===== config.mk =====
export PLATFORM = asap7
export DESIGN_NAME = multicycle_chunk_adder_flat
export DESIGN_NICKNAME = d
export VERILOG_FILES = /design/src/rtl/multicycle_chunk_adder_if.sv /design/src/rtl/multicycle_chunk_adder.sv /design/src/flat_wrapper.sv
export SDC_FILE = /design/constraint.sdc
export NUM_CORES = 1
export LEC_CHECK = 0
export BUFFER_PORTS_ARGS = -buffer_cell BUFx2_ASAP7_75t_R
export CORE_MARGIN = 1
export CORE_UTILIZATION = 50
export CORNER = WC
export CTS_BUF_LIST = BUFx8_ASAP7_75t_R
export CTS_CLUSTER_SIZE = 30
export DETAILED_ROUTE_END_ITERATION = 10
export GPL_TIMING_DRIVEN = 0
export PLACE_DENSITY = 0.73
export RECOVER_POWER = 50
export SLEW_MARGIN = 20
export SYNTH_ARGS = -nofsm -noshare
export SYNTH_HDL_FRONTEND = slang
export SYNTH_SLANG_ARGS = --single-unit

===== constraint.sdc =====
# times in ps, capacitances in fF
create_clock -name clk -period 1375 [get_ports clk]
set_clock_uncertainty 15 [all_clocks]
set_input_delay 68.75 -clock clk [delete_from_list [all_inputs] [get_ports clk]]
set_output_delay 68.75 -clock clk [all_outputs]
set_load 1 [all_outputs]

===== src/rtl/multicycle_chunk_adder_if.sv =====
// Bus bundle for the multi-cycle chunk adder: request side (start, operands,
// mode) and result side (busy/done handshake, sum and status flags).
interface multicycle_chunk_adder_if #(
    parameter int WIDTH = 32
);
    logic             start;
    logic [WIDTH-1:0] a;
    logic [WIDTH-1:0] b;
    logic             carryin;
    logic             subtract;
    logic             busy;
    logic             done;
    logic [WIDTH-1:0] sum;
    logic             carryout;
    logic             overflow;
    logic             zero;

    modport master (
        output start, a, b, carryin, subtract,
        input  busy, done, sum, carryout, overflow, zero
    );

    modport slave (
        input  start, a, b, carryin, subtract,
        output busy, done, sum, carryout, overflow, zero
    );
endinterface


===== src/rtl/multicycle_chunk_adder.sv =====
// Multi-cycle adder/subtractor: WIDTH-bit operands are summed CHUNK bits per
// clock through a narrow adder, with the carry rippled between chunks in a
// register. Operand registers shift right one chunk per cycle so the adder
// always sees the low chunk; the sum register fills from the top so the
// first chunk lands at bit 0 after the last step. WIDTH must be a multiple
// of CHUNK.
module multicycle_chunk_adder #(
    parameter int WIDTH = 32,
    parameter int CHUNK = 8
) (
    input  logic                    clk,
    input  logic                    reset,
    multicycle_chunk_adder_if.slave bus
);
    localparam int N    = WIDTH / CHUNK;
    localparam int IDXW = (N > 1) ? $clog2(N) : 1;

    typedef enum logic [1:0] {IDLE, RUN, DONE} state_t;

    state_t           state_q, state_d;
    logic [WIDTH-1:0] a_q, a_d;
    logic [WIDTH-1:0] b_q, b_d;
    logic [WIDTH-1:0] sum_q, sum_d;
    logic             carry_q, carry_d;
    logic             cout_q, cout_d;
    logic             ovf_q, ovf_d;
    logic             zero_q, zero_d;
    logic [IDXW-1:0]  idx_q, idx_d;
    logic [CHUNK:0]   chunk_res;
    logic             accept;
    logic             last;

    // One chunk of the ripple: {carry, sum} of two CHUNK-bit slices plus carry.
    function automatic logic [CHUNK:0] chunk_add(input logic [CHUNK-1:0] x,
                                                 input logic [CHUNK-1:0] y,
                                                 input logic             cin);
        return {1'b0, x} + {1'b0, y} + {{CHUNK{1'b0}}, cin};
    endfunction

    // Carry that entered the MSB position, recovered from the MSB sum bit.
    function automatic logic msb_carry_in(input logic x_msb,
                                          input logic y_msb,
                                          input logic s_msb);
        return x_msb ^ y_msb ^ s_msb;
    endfunction

    // Next-state, chunk datapath and flag logic.
    always_comb begin
        state_d   = state_q;
        a_d       = a_q;
        b_d       = b_q;
        sum_d     = sum_q;
        carry_d   = carry_q;
        cout_d    = cout_q;
        ovf_d     = ovf_q;
        zero_d    = zero_q;
        idx_d     = idx_q;
        chunk_res = chunk_add(a_q[CHUNK-1:0], b_q[CHUNK-1:0], carry_q);
        accept    = bus.start && (state_q != RUN);
        last      = (idx_q == IDXW'(N - 1));

        case (state_q)
            IDLE, DONE: begin
                if (accept) begin
                    // Subtraction is a + ~b + 1; carryin only matters for add.
                    a_d     = bus.a;
                    b_d     = bus.subtract ? ~bus.b : bus.b;
                    carry_d = bus.subtract ? 1'b1 : bus.carryin;
                    idx_d   = '0;
                    cout_d  = 1'b0;
                    ovf_d   = 1'b0;
                    zero_d  = 1'b0;
                    state_d = RUN;
                end else begin
                    state_d = IDLE;
                end
            end
            RUN: begin
                a_d     = a_q >> CHUNK;
                b_d     = b_q >> CHUNK;
                carry_d = chunk_res[CHUNK];
                sum_d   = (sum_q >> CHUNK) |
                          (WIDTH'(chunk_res[CHUNK-1:0]) << (WIDTH - CHUNK));
                idx_d   = idx_q + 1'b1;
                if (last) begin
                    cout_d  = chunk_res[CHUNK];
                    ovf_d   = msb_carry_in(a_q[CHUNK-1], b_q[CHUNK-1],
                                           chunk_res[CHUNK-1]) ^ chunk_res[CHUNK];
                    zero_d  = (sum_d == '0);
                    state_d = DONE;
                end
            end
            default: state_d = IDLE;
        endcase
    end

    // Control, result and flag registers; reset aborts any operation in flight.
    always_ff @(posedge clk) begin
        if (reset) begin
            state_q <= IDLE;
            idx_q   <= '0;
            carry_q <= 1'b0;
            sum_q   <= '0;
            cout_q  <= 1'b0;
            ovf_q   <= 1'b0;
            zero_q  <= 1'b0;
        end else begin
            state_q <= state_d;
            idx_q   <= idx_d;
            carry_q <= carry_d;
            sum_q   <= sum_d;
            cout_q  <= cout_d;
            ovf_q   <= ovf_d;
            zero_q  <= zero_d;
        end
    end

    // Operand shift registers; contents are don't-care outside RUN.
    always_ff @(posedge clk) begin
        a_q <= a_d;
        b_q <= b_d;
    end

    assign bus.busy     = (state_q == RUN);
    assign bus.done     = (state_q == DONE);
    assign bus.sum      = sum_q;
    assign bus.carryout = cout_q;
    assign bus.overflow = ovf_q;
    assign bus.zero     = zero_q;
endmodule


===== src/flat_wrapper.sv =====
// flat-port wrapper written by rule: the top's interface ports become plain ports
module multicycle_chunk_adder_flat 
#(
    parameter int WIDTH = 32,
    parameter int CHUNK = 8
)
  (clk, reset, bus_start, bus_a, bus_b, bus_carryin, bus_subtract, bus_busy, bus_done, bus_sum, bus_carryout, bus_overflow, bus_zero);
  multicycle_chunk_adder_if #(.WIDTH(WIDTH)) bus_i ();
  input  logic clk;
  input  logic reset;
  input wire logic [$bits(bus_i.start)-1:0] bus_start;
  input wire logic [$bits(bus_i.a)-1:0] bus_a;
  input wire logic [$bits(bus_i.b)-1:0] bus_b;
  input wire logic [$bits(bus_i.carryin)-1:0] bus_carryin;
  input wire logic [$bits(bus_i.subtract)-1:0] bus_subtract;
  output wire logic [$bits(bus_i.busy)-1:0] bus_busy;
  output wire logic [$bits(bus_i.done)-1:0] bus_done;
  output wire logic [$bits(bus_i.sum)-1:0] bus_sum;
  output wire logic [$bits(bus_i.carryout)-1:0] bus_carryout;
  output wire logic [$bits(bus_i.overflow)-1:0] bus_overflow;
  output wire logic [$bits(bus_i.zero)-1:0] bus_zero;
  assign bus_i.start = bus_start;
  assign bus_i.a = bus_a;
  assign bus_i.b = bus_b;
  assign bus_i.carryin = bus_carryin;
  assign bus_i.subtract = bus_subtract;
  assign bus_busy = bus_i.busy;
  assign bus_done = bus_i.done;
  assign bus_sum = bus_i.sum;
  assign bus_carryout = bus_i.carryout;
  assign bus_overflow = bus_i.overflow;
  assign bus_zero = bus_i.zero;
  multicycle_chunk_adder #(.WIDTH(WIDTH), .CHUNK(CHUNK)) u_core (.clk(clk), .reset(reset), .bus(bus_i));
endmodule

==> key figures <==
Status
  – Outcome: complete, no violations

STA
  – RSZ-0062 raised after global routing: false
  – Hold Slack: about 13 ps
  – Clock period minus worst slack: roughly 550 ps
  – Pin slew with the least headroom to its limit: 114 ps
  – Slew margin rel.: 0.643
  – Slew Limit Fails: 0
  – Max frequency: 1810 MHz
  – Hold Fails Final Rpt: 0
  – Crit share post-route: 0.401
  – Final setup fails: 0
  – Setup TNS: 0 ps

Route
  – Wirelength, routed: around 1500 um
  – Routed Antenna Nets: 0
  – Routed vias: slightly above 5000
  – WL M4: 131 um
  – Routed M3 length: just under 700 um
  – TritonRoute pass-1 iters: 4
  – DR DRC count: 0
  – Iter 0 DRT Violations: 112
  – M2 WL: 573 um
  – DR vias/cell: 6.98
  – Avg WL per Cell: around 2 um

Die
  – I/O Pins: roughly 110
  – Die Footprint: around 200 sq um
  – Starting density of the core: 0.508
  – Die H: around 14 um
  – Die W: 14.0 um
  – Core area: roughly 140 sq um
  – # rows: between 40 and 50

Placement
  – Port bufs: around 100
  – Routability Congestion: about 0.55
  – Cell Area, Placed: 82.1 sq um
  – HPWL after DPL: ~1100 um

Layout
  – Finished Cell Area: 84.3 sq um
  – Nets: a little over 700
  – Area Overhead vs Synth: 17.0%
  – Fraction of layout cells with a size suffix above 1: 0.484
  – Diode count: 0

Job
  – Maxcap violations: 0

Worst setup path
  – Startpoint Class: register
  – CP endpoint kind: register
  – Worst-path fanout max: 3
  – CP arrival: approximately 600 ps
  – WP data required: roughly 1400 ps
  – Critical path class: reg -> reg

CTS
  – Clock-pin slew on the worst setup and hold paths: 28 ps
  – Total CTS buffers: 9
  – CTS max path bufs: 2
  – Setup bufs post-CTS: 0
  – Clock Latency Late Sink: 80 ps
  – Clk root buf: BUFx8
  – Clock sink total: between 100 and 150
  – CTS H-tree lvls: 3
  – CTS tree: done

Yosys
  – Ys Warns: 1
  – Synthesized netlist cell count: 520
  – Yosys reg bits: between 100 and 150
  – Syn avg cell area: 0.139 sq um
  – Net Count, Synth: 591
  – Library cells used by synthesis: 33
  – Mapped cell area: around 72 sq um
  – Sequential share of the synthesized area: 0.421

Power
  – Total chip power: about 0.2 mW
  – Leak pwr: around 970 nW
  – VDD IR max: approximately 0.75 mV
  – Pwr per Cell Area: ~2400 nW/um^2

GRT
  – Number of global-route vias before repair: ~4800
  – Total gr overflow: 0
  – Largest net degree at the start of global routing: 17
  – GRT Util Overall: 0.0925
  – First-pass GRT wire length: 2290 um

Worst hold path
  – Worst Hold Class: in -> reg
[sequential cells by signal, summed over array words and instances, names as in the netlist]
register and count:
u_core.a_q 32, u_core.bus.carryout 1, u_core.carry_q 1, u_core.idx_q 2
u_core.bus.zero 1, u_core.b_q 32, u_core.bus.overflow 1, u_core.bus.sum 32
u_core.state_q 2
[layer usage]
metal,share of wire,GRT usage,up-vias
M1,-,-,1992
M2,0.39,0.210,2739
M3,0.47,0.176,280
M4,0.090,0.0317,69
M5,0.044,0.0354,0
M6,0,0,0
M7,0,0,-
[worst max-delay path, stage by stage, from the launching register on]
cell and delay [ps]:
DFFHQNx1 76, INVx1 31, FAx1 56, FAx1 59, INVx1 27, MAJx2 46, MAJx2 48, AO221x1 45
AO22x1 59, XNOR2x1 41, OAI22x1 22
[cells in the mapped netlist]
master | number | area (sq um)
AO32x1 | 25 | 2.92
AO22x1 | 2 | 0.262
DFFHQNx1 | 104 | 30.3
AND3x1 | 1 | 0.0875
AO221x1 | 8 | 1.17
AO21x1 | 41 | 3.59
INVx1 | 66 | 2.89
OA211x2 | 30 | 3.50
AND2x2 | 3 | 0.262
XNOR2x2 | 41 | 6.58
BUFx2 | 70 | 5.10
OAI22x1 | 11 | 1.60
OAI21x1 | 23 | 2.68
BUFx3 | 4 | 0.350
AO21x2 | 1 | 0.102
OR3x1 | 8 | 0.700
NAND2x1 | 7 | 0.612
OA22x2 | 24 | 3.50
NOR2x1 | 14 | 1.22
AND4x1 | 4 | 0.408
OR2x2 | 2 | 0.175
FAx1 | 2 | 0.408
INVx2 | 2 | 0.117
XOR2x2 | 1 | 0.160
NAND2x2 | 1 | 0.146
AOI211x1 | 1 | 0.175
AND5x1 | 5 | 0.583
MAJx2 | 7 | 0.919
AOI21x1 | 1 | 0.117
XNOR2x1 | 3 | 0.525
AND2x4 | 1 | 0.146
OR4x1 | 1 | 0.102
OA21x2 | 6 | 0.612
[cell families (layout without fill, tap and decap cells)]
logic type	after synthesis	count (layout)	share of synthesized area
buf+inv	142	262	0.117
flops	104	104	0.421
simple gates	47	47	0.0617
fa+ha+maj	9	9	0.0184
compound gates	173	173	0.281
xor+xnor	45	45	0.101
[power by group]
group,internal [mW],switching [mW]
sequential,0.0869,0.00802
combinational,0.0328,0.0255
clock,0.0223,0.0234
total,0.142,0.0570
[path summary, 6_finish.rpt]
| path | from | to | slack, ps | cells after the start |
|---|---|---|---|---|
| setup reg to reg | u_core.b_q[0] | u_core.bus.overflow | 823 | 10 |
| hold / removal | bus_a[7] | u_core.a_q[7] | 13 | 2 |
| setup / recovery | u_core.b_q[0] | u_core.bus.overflow | 823 | 10 |
| hold reg to reg | u_core.b_q[11] | u_core.b_q[11] | 61 | 1 |
[cell usage in the layout (no fill, tap or decap), drive strengths merged, types with 2 or more instances in the layout]
master	count
AND4	4
AO32	25
INV	73
AO221	8
AND2	4
OA21	6
NAND2	8
OR3	8
OA22	24
AO21	42
DFFHQN	104
FA	2
BUF	189
MAJ	7
XNOR2	44
OA211	30
NOR2	14
AO22	2
OAI22	11
OAI21	23
AND5	5
OR2	2
[stage by stage]
stage                     setup WS (ps)   util  cells
after floorplan                     853      -    520
after global placement              833  0.579    711
after detailed placement            830  0.579    711
after CTS                           826  0.596    728
after global routing                809  0.595    728
final                               823  0.595    728
[area by class of cell]
class / count / area [sq um]
multi-input combinational: 274 / 33.1
fill: 770 / 57.5
sequential: 104 / 30.3
buffer: 74 / 5.44
clock buffer: 11 / 1.92
clock inverter: 5 / 0.365
timing repair buffer: 104 / 7.58
inverter: 68 / 2.97
tap: 88 / 2.57
[repair_timing]
item / CTS / global route
hold buffers: 1 / 0
endpoints found under the hold margin: 1 / 0
gates resized for setup: 0 / 0
Note: power is estimated with default switching activity, not from simulation.
